<file path="config.mk">
export PLATFORM = ihp-sg13g2
export DESIGN_NAME = hazard_control_unit_flat
export DESIGN_NICKNAME = d
export VERILOG_FILES = /design/src/rtl/hazard_control_unit_pkg.sv /design/src/rtl/hazard_control_unit_if.sv /design/src/rtl/hazard_control_unit_hazard_detect.sv /design/src/rtl/hazard_control_unit.sv /design/src/flat_wrapper.sv
export SDC_FILE = /design/constraint.sdc
export NUM_CORES = 1
export LEC_CHECK = 0
export ABC_AREA = 1
export BUFFER_PORTS_ARGS = -buffer_cell sg13g2_buf_2
export CORE_AREA = 18 18 81 84
export DETAILED_ROUTE_END_ITERATION = 7
export DIE_AREA = 0 0 99 102
export HOLD_SLACK_MARGIN = 0.02
export PLACE_DENSITY = 0.48
export SYNTH_ARGS = -nofsm -noshare
export SYNTH_HDL_FRONTEND = slang
export SYNTH_SLANG_ARGS = --single-unit
</file>
<file path="constraint.sdc">
create_clock -name clk -period 1.2 [get_ports clk]
set_clock_uncertainty 0.1 [all_clocks]
set_input_delay 0.24 -clock clk [delete_from_list [all_inputs] [get_ports clk]]
set_output_delay 0.24 -clock clk [all_outputs]
set_load 0.02 [all_outputs]
</file>
<file path="src/rtl/hazard_control_unit_pkg.sv">
// ---------------------------------------------------------------------------
// hazard_control_unit_pkg
// Shared definitions for the pipeline hazard control slice:
//   - hcu_state_e : control FSM state encoding (RUN=0, FLUSH=1, MEM_WAIT=2)
//   - HCU_REG_W   : width of register specifiers used in hazard compares
//   - opcode and nop constants used by the surrounding pipeline
// ---------------------------------------------------------------------------
package hazard_control_unit_pkg;

  localparam int HCU_REG_W = 5;

  typedef logic [HCU_REG_W-1:0] hcu_reg_t;

  typedef enum logic [1:0] {
    ST_RUN      = 2'd0,
    ST_FLUSH    = 2'd1,
    ST_MEM_WAIT = 2'd2
  } hcu_state_e;

  localparam logic [6:0]  OPC_LOAD   = 7'b0000011;
  localparam logic [6:0]  OPC_STORE  = 7'b0100011;
  localparam logic [6:0]  OPC_BRANCH = 7'b1100011;
  localparam logic [6:0]  OPC_OP     = 7'b0110011;
  localparam logic [6:0]  OPC_OP_IMM = 7'b0010011;
  localparam logic [31:0] NOP_INSTR  = 32'h0000_0013;

endpackage

</file>
<file path="src/rtl/hazard_control_unit_if.sv">
// ---------------------------------------------------------------------------
// hazard_control_unit_if
// Groups the decode/execute/branch/memory status inputs and the stall/flush
// control outputs of the hazard control unit.
//   master : pipeline side, drives i_* and observes o_*
//   slave  : hazard control unit, observes i_* and drives o_*
// ---------------------------------------------------------------------------
interface hazard_control_unit_if;
  import hazard_control_unit_pkg::*;

  hcu_reg_t   i_dec_rs1;
  hcu_reg_t   i_dec_rs2;
  logic       i_dec_uses_rs2;
  logic       i_ex_valid;
  logic       i_ex_is_load;
  hcu_reg_t   i_ex_rd;
  logic       i_br_mispredict;
  logic       i_mem_busy;

  logic       o_fu_stall;
  logic       o_dec_stall;
  logic       o_dec_flush;
  logic       o_ex_bubble;
  logic [1:0] o_state;

  modport master (
    output i_dec_rs1, i_dec_rs2, i_dec_uses_rs2, i_ex_valid, i_ex_is_load,
           i_ex_rd, i_br_mispredict, i_mem_busy,
    input  o_fu_stall, o_dec_stall, o_dec_flush, o_ex_bubble, o_state
  );

  modport slave (
    input  i_dec_rs1, i_dec_rs2, i_dec_uses_rs2, i_ex_valid, i_ex_is_load,
           i_ex_rd, i_br_mispredict, i_mem_busy,
    output o_fu_stall, o_dec_stall, o_dec_flush, o_ex_bubble, o_state
  );

endinterface

</file>
<file path="src/rtl/hazard_control_unit_hazard_detect.sv">
// ---------------------------------------------------------------------------
// hcu_hazard_detect
// Purely combinational load-use compare between the load in execute and the
// source registers of the instruction in decode.
//   i_ex_valid, i_ex_is_load, i_ex_rd : execute-stage load information
//   i_dec_rs1, i_dec_rs2              : decode source registers
//   i_dec_uses_rs2                    : rs2 is a real register operand
//   o_hazard                          : load-use hazard present this cycle
// ---------------------------------------------------------------------------
module hcu_hazard_detect
  import hazard_control_unit_pkg::*;
(
  input  logic     i_ex_valid,
  input  logic     i_ex_is_load,
  input  hcu_reg_t i_ex_rd,
  input  hcu_reg_t i_dec_rs1,
  input  hcu_reg_t i_dec_rs2,
  input  logic     i_dec_uses_rs2,
  output logic     o_hazard
);

  logic w_rs1Match;
  logic w_rs2Match;

  // x0 is hardwired to zero, so a load targeting it never creates a hazard;
  // rs2 only matters when decode really reads it as a register.
  always_comb begin
    w_rs1Match = (i_ex_rd == i_dec_rs1);
    w_rs2Match = i_dec_uses_rs2 & (i_ex_rd == i_dec_rs2);
    o_hazard   = i_ex_valid & i_ex_is_load & (i_ex_rd != '0) &
                 (w_rs1Match | w_rs2Match);
  end

endmodule

</file>
<file path="src/rtl/hazard_control_unit.sv">
// ---------------------------------------------------------------------------
// hazard_control_unit
// Pipeline stall/flush controller. Arbitrates, in priority order, reset,
// branch mispredict flush, data-memory busy stall and load-use bubble.
//   clk, rst : pipeline clock, synchronous active-high reset
//   bus      : hazard_control_unit_if.slave (status in, stall/flush out)
//   o_stall_cycles, o_flush_cycles : performance counters, present only when
//                                    the HCU_PERF_CNT_EN macro is defined
// Parameter FLUSH_CYCLES (1..15): cycles o_dec_flush is held per mispredict.
// ---------------------------------------------------------------------------
module hazard_control_unit
  import hazard_control_unit_pkg::*;
#(
  parameter int FLUSH_CYCLES = 2
) (
  input  logic                 clk,
  input  logic                 rst,
  hazard_control_unit_if.slave bus
`ifdef HCU_PERF_CNT_EN
  ,
  output logic [31:0]          o_stall_cycles,
  output logic [31:0]          o_flush_cycles
`endif
);

  localparam logic [3:0] LP_RELOAD = 4'(FLUSH_CYCLES - 1);

  hcu_state_e r_state;
  hcu_state_e w_nextState;
  logic [3:0] r_flushCnt;
  logic [3:0] w_nextCnt;
  logic       w_hazard;
  logic       w_fuStall;
  logic       w_decStall;
  logic       w_decFlush;
  logic       w_exBubble;

  hcu_hazard_detect u_hazard_detect (
    .i_ex_valid     (bus.i_ex_valid),
    .i_ex_is_load   (bus.i_ex_is_load),
    .i_ex_rd        (bus.i_ex_rd),
    .i_dec_rs1      (bus.i_dec_rs1),
    .i_dec_rs2      (bus.i_dec_rs2),
    .i_dec_uses_rs2 (bus.i_dec_uses_rs2),
    .o_hazard       (w_hazard)
  );

  // State register and flush down-counter.
  always_ff @(posedge clk) begin
    if (rst) begin
      r_state    <= ST_RUN;
      r_flushCnt <= 4'd0;
    end else begin
      r_state    <= w_nextState;
      r_flushCnt <= w_nextCnt;
    end
  end

  // Next-state and Mealy outputs. A mispredict overrides every state; while
  // flushing, memory busy is deliberately ignored and picked up from RUN once
  // the flush ends. MEM_WAIT exits the same cycle busy drops, and a load-use
  // hazard still pending at that point is bubbled just as it would be in RUN.
  always_comb begin
    w_nextState = r_state;
    w_nextCnt   = r_flushCnt;
    w_fuStall   = 1'b0;
    w_decStall  = 1'b0;
    w_decFlush  = 1'b0;
    w_exBubble  = 1'b0;

    if (rst) begin
      w_decFlush  = 1'b1;
      w_exBubble  = 1'b1;
      w_nextState = ST_RUN;
      w_nextCnt   = 4'd0;
    end else if (bus.i_br_mispredict) begin
      w_decFlush = 1'b1;
      w_exBubble = 1'b1;
      if (LP_RELOAD == 4'd0) begin
        w_nextState = ST_RUN;
        w_nextCnt   = 4'd0;
      end else begin
        w_nextState = ST_FLUSH;
        w_nextCnt   = LP_RELOAD;
      end
    end else begin
      case (r_state)
        ST_FLUSH: begin
          w_decFlush = 1'b1;
          w_exBubble = 1'b1;
          if (r_flushCnt <= 4'd1) begin
            w_nextState = ST_RUN;
            w_nextCnt   = 4'd0;
          end else begin
            w_nextCnt = r_flushCnt - 4'd1;
          end
        end
        default: begin
          if (bus.i_mem_busy) begin
            w_fuStall   = 1'b1;
            w_decStall  = 1'b1;
            w_nextState = ST_MEM_WAIT;
          end else if (w_hazard) begin
            w_fuStall   = 1'b1;
            w_decStall  = 1'b1;
            w_exBubble  = 1'b1;
            w_nextState = ST_RUN;
          end else begin
            w_nextState = ST_RUN;
          end
        end
      endcase
    end
  end

  // Drive the interface outputs.
  always_comb begin
    bus.o_fu_stall  = w_fuStall;
    bus.o_dec_stall = w_decStall;
    bus.o_dec_flush = w_decFlush;
    bus.o_ex_bubble = w_exBubble;
    bus.o_state     = r_state;
  end

`ifdef HCU_PERF_CNT_EN
  // Stall/flush cycle counters; they wrap naturally and ignore reset cycles.
  always_ff @(posedge clk) begin
    if (rst) begin
      o_stall_cycles <= 32'd0;
      o_flush_cycles <= 32'd0;
    end else begin
      if (w_decStall) o_stall_cycles <= o_stall_cycles + 32'd1;
      if (w_decFlush) o_flush_cycles <= o_flush_cycles + 32'd1;
    end
  end
`endif

endmodule

</file>
<file path="src/flat_wrapper.sv">
// flat-port wrapper written by rule: the top's interface ports become plain ports
module hazard_control_unit_flat import hazard_control_unit_pkg::*;
#(
  parameter int FLUSH_CYCLES = 2
)
  (clk, rst, bus_i_dec_rs1, bus_i_dec_rs2, bus_i_dec_uses_rs2, bus_i_ex_valid, bus_i_ex_is_load, bus_i_ex_rd, bus_i_br_mispredict, bus_i_mem_busy, bus_o_fu_stall, bus_o_dec_stall, bus_o_dec_flush, bus_o_ex_bubble, bus_o_state);
  hazard_control_unit_if bus_i ();
  input  logic clk;
  input  logic rst;
  input wire logic [$bits(bus_i.i_dec_rs1)-1:0] bus_i_dec_rs1;
  input wire logic [$bits(bus_i.i_dec_rs2)-1:0] bus_i_dec_rs2;
  input wire logic [$bits(bus_i.i_dec_uses_rs2)-1:0] bus_i_dec_uses_rs2;
  input wire logic [$bits(bus_i.i_ex_valid)-1:0] bus_i_ex_valid;
  input wire logic [$bits(bus_i.i_ex_is_load)-1:0] bus_i_ex_is_load;
  input wire logic [$bits(bus_i.i_ex_rd)-1:0] bus_i_ex_rd;
  input wire logic [$bits(bus_i.i_br_mispredict)-1:0] bus_i_br_mispredict;
  input wire logic [$bits(bus_i.i_mem_busy)-1:0] bus_i_mem_busy;
  output wire logic [$bits(bus_i.o_fu_stall)-1:0] bus_o_fu_stall;
  output wire logic [$bits(bus_i.o_dec_stall)-1:0] bus_o_dec_stall;
  output wire logic [$bits(bus_i.o_dec_flush)-1:0] bus_o_dec_flush;
  output wire logic [$bits(bus_i.o_ex_bubble)-1:0] bus_o_ex_bubble;
  output wire logic [$bits(bus_i.o_state)-1:0] bus_o_state;
  assign bus_i.i_dec_rs1 = bus_i_dec_rs1;
  assign bus_i.i_dec_rs2 = bus_i_dec_rs2;
  assign bus_i.i_dec_uses_rs2 = bus_i_dec_uses_rs2;
  assign bus_i.i_ex_valid = bus_i_ex_valid;
  assign bus_i.i_ex_is_load = bus_i_ex_is_load;
  assign bus_i.i_ex_rd = bus_i_ex_rd;
  assign bus_i.i_br_mispredict = bus_i_br_mispredict;
  assign bus_i.i_mem_busy = bus_i_mem_busy;
  assign bus_o_fu_stall = bus_i.o_fu_stall;
  assign bus_o_dec_stall = bus_i.o_dec_stall;
  assign bus_o_dec_flush = bus_i.o_dec_flush;
  assign bus_o_ex_bubble = bus_i.o_ex_bubble;
  assign bus_o_state = bus_i.o_state;
  hazard_control_unit #(.FLUSH_CYCLES(FLUSH_CYCLES)) u_core (.clk(clk), .rst(rst), .bus(bus_i));
endmodule
</file>
# Yosys cells after proc, flatten, opt, wreduce, memory -nomap -nowiden
# Index checks and enable logic that the tools add are counted.
[totals]
regBits = 6
inputBits = 22
elab_cells = 38
[op_classes]
n_addsub = 1
order_cmp = 1
n_eq_ne = 5
muxes = 19
n_bitwise = 5
n_reduce_logical = 3
[op_table]
columns = ["cell", "n"]
rows = [
  ["$mux 1", 15],
  ["$eq 5x5->1", 2],
  ["$mux 2", 3],
  ["$reduce_bool 5->1", 1],
  ["$and 1x1->1", 4],
  ["$le 4x1->1 const B", 1],
  ["$mux 4", 1],
  ["$sub 4x1->4 const B", 1],
  ["$ne 3x2->1 const B", 1],
  ["$eq 2x1->1 const B", 1],
  ["$ne 2x1->1 const B", 1],
  ["$reduce_bool 2->1", 1],
  ["$reduce_or 2->1", 1],
  ["$or 1x1->1", 1],
]

# Depth between registers and ports, before layout
# Gate-level depths: netlist of run 1.
[depth]
word_depth = 9
ltp_mapped = 9
depth_no_buf = 8

# By module
# From an unflattened synthesis of run 1, not the netlist that was laid out.
[unflattened]
cells_unflattened = 79
area_unflattened_um2 = 941.7
[modules_own_cells]
columns = ["mod", "n_inst", "cells_each", "area_each_um2", "seq_area_each_um2"]
rows = [
  ["hazard_control_unit", 1, 42, 589.7, 293.9],
  ["hcu_hazard_detect", 1, 37, 352.0, 0.0],
]

# Worst setup path after synthesis of run 1
# No wires, ideal clock.
[synth_path]
path_kind = "register to output"
start = "reg u_core.r_state[0] (netlist: u_core.bus.o_state[0])"
end = "out bus_o_fu_stall"
arrival_time_ns = 0.884
path_slack_ns = -0.024
path_stages_with_launch = 8
path_buffers = 1
path_cell_list = "dfrbpq_1 -> nor2b_2 -> nor2_2 -> inv_1 -> nor2_1 -> inv_1 -> nand2_1 -> buf_1"
[synth_between]
elab_chain_cells = 4
[synth_lines]
columns = ["element", "line_no", "source"]
rows = [
  ["start, declared", "hazard_control_unit.sv:28", "hcu_state_e r_state;"],
  ["start signal, assigned", "hazard_control_unit.sv:54", "r_state <= w_nextState;"],
  ["$eq 2x1->1", "n/a", ""],
  ["$mux 1 (3 in series)", "n/a", ""],
  ["end, declared", "flat_wrapper.sv:18", "output wire logic [$bits(bus_i.o_fu_stall)-1:0] bus_o_fu_stall;"],
]
# No other way between the ends.

# Worst setup path after layout of run 1
[layout_path]
start = "in bus_i_dec_rs2[1]"
end = "out bus_o_dec_stall"
[layout_between]
elab_chain_cells = 9
[layout_lines]
columns = ["element", "line_no", "source"]
rows = [
  ["start, declared", "flat_wrapper.sv:11", "input wire logic [$bits(bus_i.i_dec_rs2)-1:0] bus_i_dec_rs2;"],
  ["$eq 5x5->1", "hazard_control_unit_hazard_detect.sv:29", "w_rs2Match = i_dec_uses_rs2 & (i_ex_rd == i_dec_rs2);"],
  ["$and 1x1->1", "hazard_control_unit_hazard_detect.sv:29", ""],
  ["$or 1x1->1", "hazard_control_unit_hazard_detect.sv:31", "(w_rs1Match | w_rs2Match);"],
  ["$and 1x1->1", "hazard_control_unit_hazard_detect.sv:30", "o_hazard = i_ex_valid & i_ex_is_load & (i_ex_rd != '0) &"],
  ["$mux 1", "hazard_control_unit.sv:103", "end else if (w_hazard) begin"],
  ["$mux 1", "hazard_control_unit.sv:99", "if (bus.i_mem_busy) begin"],
  ["$mux 1", "hazard_control_unit.sv:87", "case (r_state)"],
  ["$mux 1", "hazard_control_unit.sv:76", "end else if (bus.i_br_mispredict) begin"],
  ["$mux 1", "hazard_control_unit.sv:71", "if (rst) begin"],
  ["end, declared", "flat_wrapper.sv:19", "output wire logic [$bits(bus_i.o_dec_stall)-1:0] bus_o_dec_stall;"],
]
# No other way between the ends.

==> results.py, run 1 <==
metrics = {
    "timing": {
        "rsz0062_at_grt": "yes",
        "final_max_slew_viol_count": 0,
        "min_period_ns": 1.21,
        "min_period_over_period_pct": 100,
        "hold_viol": 0,
        "setup-violations-final": 2,
        "tightest_slew_ns": 0.131,
        "clock.fmax_mhz": 829,
        "drv_fanout": 0,
        "relSlewSlack_pct": 94.8,
        "whs_ns": 0.136,
        "tns_ns": -0.0110,
        "worst_slack_ns": -0.00571,
    },
    "cells_and_area": {
        "fin_util_pct": 34.3,
        "final_layout_size_suffix_gt1_share_pct": 43.6,
        "fin_area_mm2": 0.00138,
        "n_antenna_cell": 0,
        "nets": 125,
        "final_cells": 101,
        "area_growth_pct": 65.4,
    },
    "grt": {
        "overflow": 0,
        "grt_max_degree": 5,
        "grt_pass1_vias": 541,
        "antenna_found_initial": 0,
        "grt_pass1_wl_mm": 3.25,
        "grtUsageTotal_pct": 3.02,
    },
    "cts": {
        "cts_buffers": 3,
        "clockBufferDepth": 2,
        "clkSlewWorstSetupHoldPaths_ns": 0.04,
        "cts_max_level": 1,
        "cts_tree": "built",
        "ctsHoldBuffers": 0,
        "numClockSinks": 6,
        "clock_latency_ns": 0.14,
        "root_buffer": "buf_2",
    },
    "floorplanning": {
        "die_h_um": 102,
        "ioPinCount": 28,
        "tap-cell-count": 0,
        "coreArea_mm2": 0.00401,
        "die-area_mm2": 0.0101,
        "die_x_um": 99,
        "rows": 17,
        "start_util_pct": 20.8,
    },
    "placed_design": {
        "dp_hpwl_mm": 1.68,
        "portBuffers": 27,
        "placed_cell_area_mm2": 0.00112,
        "placedCellCount": 97,
        "dp_slack_ns": -0.0475,
        "globalplace.congestion": 0.549,
    },
    "routing": {
        "wirelength_mm": 2.14,
        "wl_metal4_um": 13,
        "metal2_length_mm": 1.07,
        "vias": 504,
        "first_iter_violations": 15,
        "wl_metal3_mm": 1.06,
        "drc": 0,
        "wl_per_cell_um": 21.2,
        "ant_nets": 0,
        "first_pass_iters": 4,
        "vias_per_cell": 4.99,
    },
    "setup_path": {
        "rrSetupSlack_ns": 0.22,
        "cp.required_ns": 0.86,
        "critPathTopFamily": "simple AND/OR/NAND/NOR gates",
        "slowest_delay_ns": 0.11,
        "start_kind": "input pin",
        "worst-path-max-fanout": 2,
        "worstSetupPathType": "input pin to output pin",
        "end_kind": "output pin",
        "slowest_stage": "xor2_1",
        "worst-path-buf-inv": 2,
        "arrival_ns": 0.87,
        "crit_chain": "buf_2, xor2_1, nor2_2, nand3_1, nand2_2, nand3_1, nand2_2, buf_8",
    },
    "pwr": {
        "vdd_drop_max_mv": 3.27,
        "power.total_uw": 492,
        "cellPowerDensity_mw_per_mm2": 357,
        "p_leak_nw": 173,
    },
    "run": {
        "maxCapViolCount": 0,
    },
    "worst_hold_path": {
        "hold_class": "input pin to register",
    },
    "synth": {
        "ys_seq_area_share_pct": 35.3,
        "yosys_warnings": 1,
        "ys_types": 21,
        "avgSynthCellArea_um2": 12.8,
        "ys_ff_latch": 6,
        "synth_area_um2": 833,
        "syn-instance-count": 65,
    },
    "status": {
        "status": "complete, but fails checks",
        "violations": "setup timing",
    },
}
[logic make-up after synthesis]
group | share of synthesized area (%)
simple gates | 33.8
other cells | 0.871
buf+inv | 6.32
xor+xnor | 13.9
compound gates | 9.80
flops | 35.3
[what timing repair did]
item                                    in CTS  in global routing
endpoints found under the setup margin       3                  3
gates resized for setup                     11                 10
pin swaps                                    9                  5
setup buffers                                0                  1
[placed cells by master (no fill, tap or decap)]
master / netlist / layout
buf_1: 1 / 2
nand3_1: 3 / 3
dfrbpq_1: 6 / 6
buf_8: 0 / 6
nor3_2: 1 / 1
inv_1: 7 / 5
tiehi: 1 / 6
nor4_1: 1 / 1
nand2b_1: 1 / 1
nor2b_1: 1 / 1
inv_4: 0 / 1
nand2_1: 12 / 7
buf_2: 0 / 21
xnor2_1: 3 / 3
nor2_2: 2 / 4
xor2_1: 5 / 5
nand2_2: 0 / 5
a21oi_1: 6 / 6
nand3b_1: 1 / 1
or3_1: 1 / 1
nor2b_2: 1 / 1
nand4_1: 1 / 1
nor2_1: 7 / 5
o21ai_1: 3 / 3
buf_16: 0 / 3
inv_2: 1 / 2
[layout make-up]
cell class	count	area, um^2
fillers	278	2630
multi-input cells	49	504
repair buffers	29	455
flip-flops and latches	6	294
inverters	8	52.6
tie cells	6	43.5
clock buffers	3	27.2
[metal layers]
layer   share of wire [%]  GRT usage (%)
Metal2                 50           7.05
Metal3                 49           5.20
Metal4               0.61              0
Metal5                  0              0
[synth_stat cells, drive strengths merged]
cell type / number / share of area, %
or3: 1 / 1.5
xor2: 5 / 8.7
nor2b: 2 / 2.6
buf: 1 / 0.87
nand2b: 1 / 1.1
nor2: 9 / 8.7
nand3: 3 / 3.3
nor4: 1 / 1.3
tiehi: 1 / 0.87
nand3b: 1 / 1.5
inv: 8 / 5.4
nor3: 1 / 2.0
xnor2: 3 / 5.2
a21oi: 6 / 6.5
nand2: 12 / 10
o21ai: 3 / 3.3
dfrbpq: 6 / 35
nand4: 1 / 1.3
[path summary, 6_finish.rpt]
path	start	to	cells past startpoint
max reg2reg	u_core.bus.o_state[0]$_SDFFE_PP0P_	u_core.r_flushCnt[2]$_SDFFE_PP0P_	6
min reg2reg	u_core.r_flushCnt[3]$_SDFFE_PP0P_	u_core.r_flushCnt[3]$_SDFFE_PP0P_	2
min	rst	u_core.r_flushCnt[0]$_SDFFE_PP0P_	2
max	bus_i_dec_rs2[1]	bus_o_dec_stall	8
[registers in the layout, summed over array words and instances (netlist names)]
name	cells
u_core.bus.o_state	2
u_core.r_flushCnt	4
[power by group]
part | total [mW] | switching [mW] | internal, mW
clock network | 0.0924 | 0.0433 | 0.0490
logic | 0.122 | 0.0476 | 0.0739
registers | 0.278 | 0.00248 | 0.275
[worst reg2reg max path, stage by stage (launching register included)]
cell	delay, ns
dfrbpq_1	0.18
nor2b_2	0.12
buf_1	0.11
inv_2	0.05
nor3_2	0.12
nand4_1	0.12
o21ai_1	0.05
Power figures use the tool's default switching activity.
==> inputs of run 2 (changes only) <==
Settings changed: ABC_AREA 1 to unset, SETUP_SLACK_MARGIN set to 0.05.
==> run 2 against run 1 <==
  * The run still ends with setup timing unresolved
  * Combinational power is 12% lower
  * Non-clock buffer count is 8 higher
  * Wire length is 6.5% lower
  * Design area is 5.9% lower
  * Via count is 0.40% lower
  * Area after synthesis is 1.7% lower
  * Clock power is 17% higher
  * Sequential share of layout area is 1.5 points higher
  * Setup slack worse by 0.046 ns
  * Die area stayed put
  * Sequential power hardly changed
  * Largest power group unchanged
==> results.py, run 2 <==
metrics = {
    "status": {
        "status": "complete, but fails checks",
        "violations": "setup timing",
    },
    "synth": {
        "synth_area_um2": 818,
        "synth-compound-area-share_pct": 9.09,
        "ys_seq_area_share_pct": 35.9,
        "synth_xor_area_share_pct": 17.7,
        "muxShareOfSynthArea_pct": 2.22,
        "synth_comb_area_leader": "simple AND/OR/NAND/NOR gates",
        "synth_area_leaders": "dfrbpq_1 (36%), xor2_1 (16%), a21oi_1 (5.5%), nand2b_1 (4.4%), nor3_2 (4.0%)",
        "ys_ff_latch": 6,
        "yosys.area.top_type": "dfrbpq_1",
        "yosys_warnings": 1,
        "yosysMostFrequentCell": "xor2_1",
        "syn-instance-count": 55,
        "synthSimpleGateAreaFrac_pct": 30.6,
        "avgSynthCellArea_um2": 14.9,
        "synth_common_cells": "xor2_1 (9), dfrbpq_1 (6), a21oi_1 (5)",
        "yosysTopAreaCellShare_pct": 35.9,
        "ys_types": 21,
        "ys.flop_type": "dfrbpq_1",
    },
    "setup_path": {
        "r2r_start": "u_core.bus.o_state[1]$_SDFFE_PP0P_",
        "startpoint": "u_core.bus.o_state[1]$_SDFFE_PP0P_",
        "r2r-end": "u_core.r_flushCnt[2]$_SDFFE_PP0P_",
        "cp.required_ns": 0.86,
        "arrival_ns": 0.91,
        "end_kind": "output pin",
        "start_kind": "register",
        "worst-path-max-fanout": 2,
        "rrSetupSlack_ns": 0.25,
        "worstSetupPathType": "register to output pin",
        "crit_end": "bus_o_dec_stall",
        "r2r_cells": 5,
    },
    "floorplanning": {
        "die-area_mm2": 0.0101,
        "tap-cell-count": 0,
        "die_h_um": 102,
        "ioPinCount": 28,
        "rows": 17,
        "die_x_um": 99,
        "start_util_pct": 20.4,
        "coreArea_mm2": 0.00401,
    },
    "timing": {
        "final_max_slew_viol_count": 0,
        "tightest_slew_ns": 0.124,
        "rsz0062_at_grt": "yes",
        "relSlewSlack_pct": 95.1,
        "setup-violations-final": 3,
        "min_period_ns": 1.25,
        "min_period_over_period_pct": 104,
        "whs_ns": 0.184,
        "tns_ns": -0.111,
        "drv_fanout": 0,
        "clock.fmax_mhz": 799,
        "hold_viol": 0,
        "worst_slack_ns": -0.0518,
    },
    "pwr": {
        "p_sw_uw": 96.4,
        "p_leak_nw": 176,
        "internal_power_uw": 396,
        "p_sw_share_pct": 19.6,
        "clkPwrFrac_pct": 21.9,
        "combPwrFrac_pct": 21.7,
        "pwr-share-seq_pct": 56.4,
        "cellPowerDensity_mw_per_mm2": 380,
        "vdd_drop_max_mv": 3.59,
    },
    "grt": {
        "grtUsageTotal_pct": 2.90,
        "antenna_found_initial": 0,
        "grt_max_degree": 5,
        "grt_pass1_wl_mm": 3.22,
        "overflow": 0,
        "grt_pass1_vias": 556,
    },
    "cells_and_area": {
        "nets": 123,
        "area_growth_pct": 58.3,
        "largest_reg_flops": 4,
        "top_register": "u_core.r_flushCnt",
        "fin_util_pct": 32.3,
        "final_layout_size_suffix_gt1_share_pct": 39.0,
        "final_common_cell": "buf_2",
        "n_antenna_cell": 0,
        "most-common-layout-cells": "buf_2 (27), buf_1 (10), xor2_1 (9)",
    },
    "routing": {
        "wl_per_cell_um": 20.0,
        "wl_metal4_um": 21,
        "first_iter_violations": 20,
        "metal2_length_um": 830,
        "wl_metal3_mm": 1.15,
        "vias_per_cell": 5.02,
        "vias": 502,
        "ant_nets": 0,
        "drc": 0,
        "first_pass_iters": 4,
        "wirelength_mm": 2.00,
    },
    "cts": {
        "ctsHoldBuffers": 0,
        "clkSlewWorstSetupHoldPaths_ns": 0.04,
        "root_buffer": "buf_2",
        "clock_latency_ns": 0.15,
        "cts_max_level": 1,
        "cts_buffers": 3,
        "numClockSinks": 6,
        "cts_tree": "built",
        "clockBufferDepth": 2,
    },
    "placed_design": {
        "dp_hpwl_mm": 1.61,
        "globalplace.congestion": 0.555,
        "dp_slack_ns": -0.0532,
        "portBuffers": 27,
    },
    "worst_hold_path": {
        "hold_class": "register to register",
    },
    "run": {
        "maxCapViolCount": 0,
    },
}
run 2: worst min-delay path by stage:
stage	from	end	slack, ns	depth (start not counted)
floorplan	u_core.r_flushCnt[3]$_SDFFE_PP0P_	u_core.r_flushCnt[3]$_SDFFE_PP0P_	0.16	2
global placement	u_core.r_flushCnt[3]$_SDFFE_PP0P_	u_core.r_flushCnt[3]$_SDFFE_PP0P_	0.17	2
detailed placement	u_core.r_flushCnt[3]$_SDFFE_PP0P_	u_core.r_flushCnt[3]$_SDFFE_PP0P_	0.17	2
CTS	u_core.r_flushCnt[3]$_SDFFE_PP0P_	u_core.r_flushCnt[3]$_SDFFE_PP0P_	0.19	2
global route	rst	u_core.bus.o_state[0]$_SDFFE_PP0P_	0.21	3
finish	u_core.r_flushCnt[3]$_SDFFE_PP0P_	u_core.r_flushCnt[3]$_SDFFE_PP0P_	0.18	2
run 2: cell type report:
cell class                      instances  area, um^2
Timing Repair Buffer                   37         399
Fill cell                             273        2710
Tie cell                                6        43.5
Sequential cell                         6         296
Inverter                                4        21.8
Multi-Input combinational cell         43         501
Clock buffer                            4        34.5
run 2: power groups by stage:
stage               Combinational (mW)  Clock [mW]  Sequential (mW)
floorplan                       0.0433           0            0.283
global route                     0.116       0.120            0.278
finish                           0.107       0.108            0.278
global placement                0.0896           0            0.282
detailed placement              0.0898           0            0.282
CTS                              0.103       0.110            0.278
run 2: repair_timing:
action	in CTS	in global routing
pin swaps	9	2
setup endpoints to repair	3	4
setup buffers	1	2
gates resized for setup	6	2
run 2: metal layers:
metal	vias up	global-route usage [%]	share of wire [%]
Metal1	271	-	-
Metal4	0	0	1.1
Metal2	225	5.69	42
Metal3	6	5.83	57
Metal5	-	0	0
run 2: cell families after synthesis:
family / count (synthesis)
simple gates: 24
other cells: 1
flops: 6
mux: 1
compound gates: 8
xor+xnor: 10
buf+inv: 5
run 2: metrics by stage:
| step | total power, mW | std cells | cell area [um^2] |
|---|---|---|---|
| after global placement | 0.371 | 93 | 1140 |
| after global routing | 0.515 | 100 | 1300 |
| after floorplan | 0.326 | 60 | 858 |
| after CTS | 0.491 | 98 | 1270 |
| after detailed placement | 0.372 | 93 | 1140 |
| final | 0.493 | 100 | 1300 |
run 2: worst max-delay path, cell delays in order, from the launching register on:
cell      delay (ns)
dfrbpq_2        0.19
nand2b_2        0.08
and2_2          0.11
nand4_1         0.11
o21ai_1         0.14
buf_2           0.13
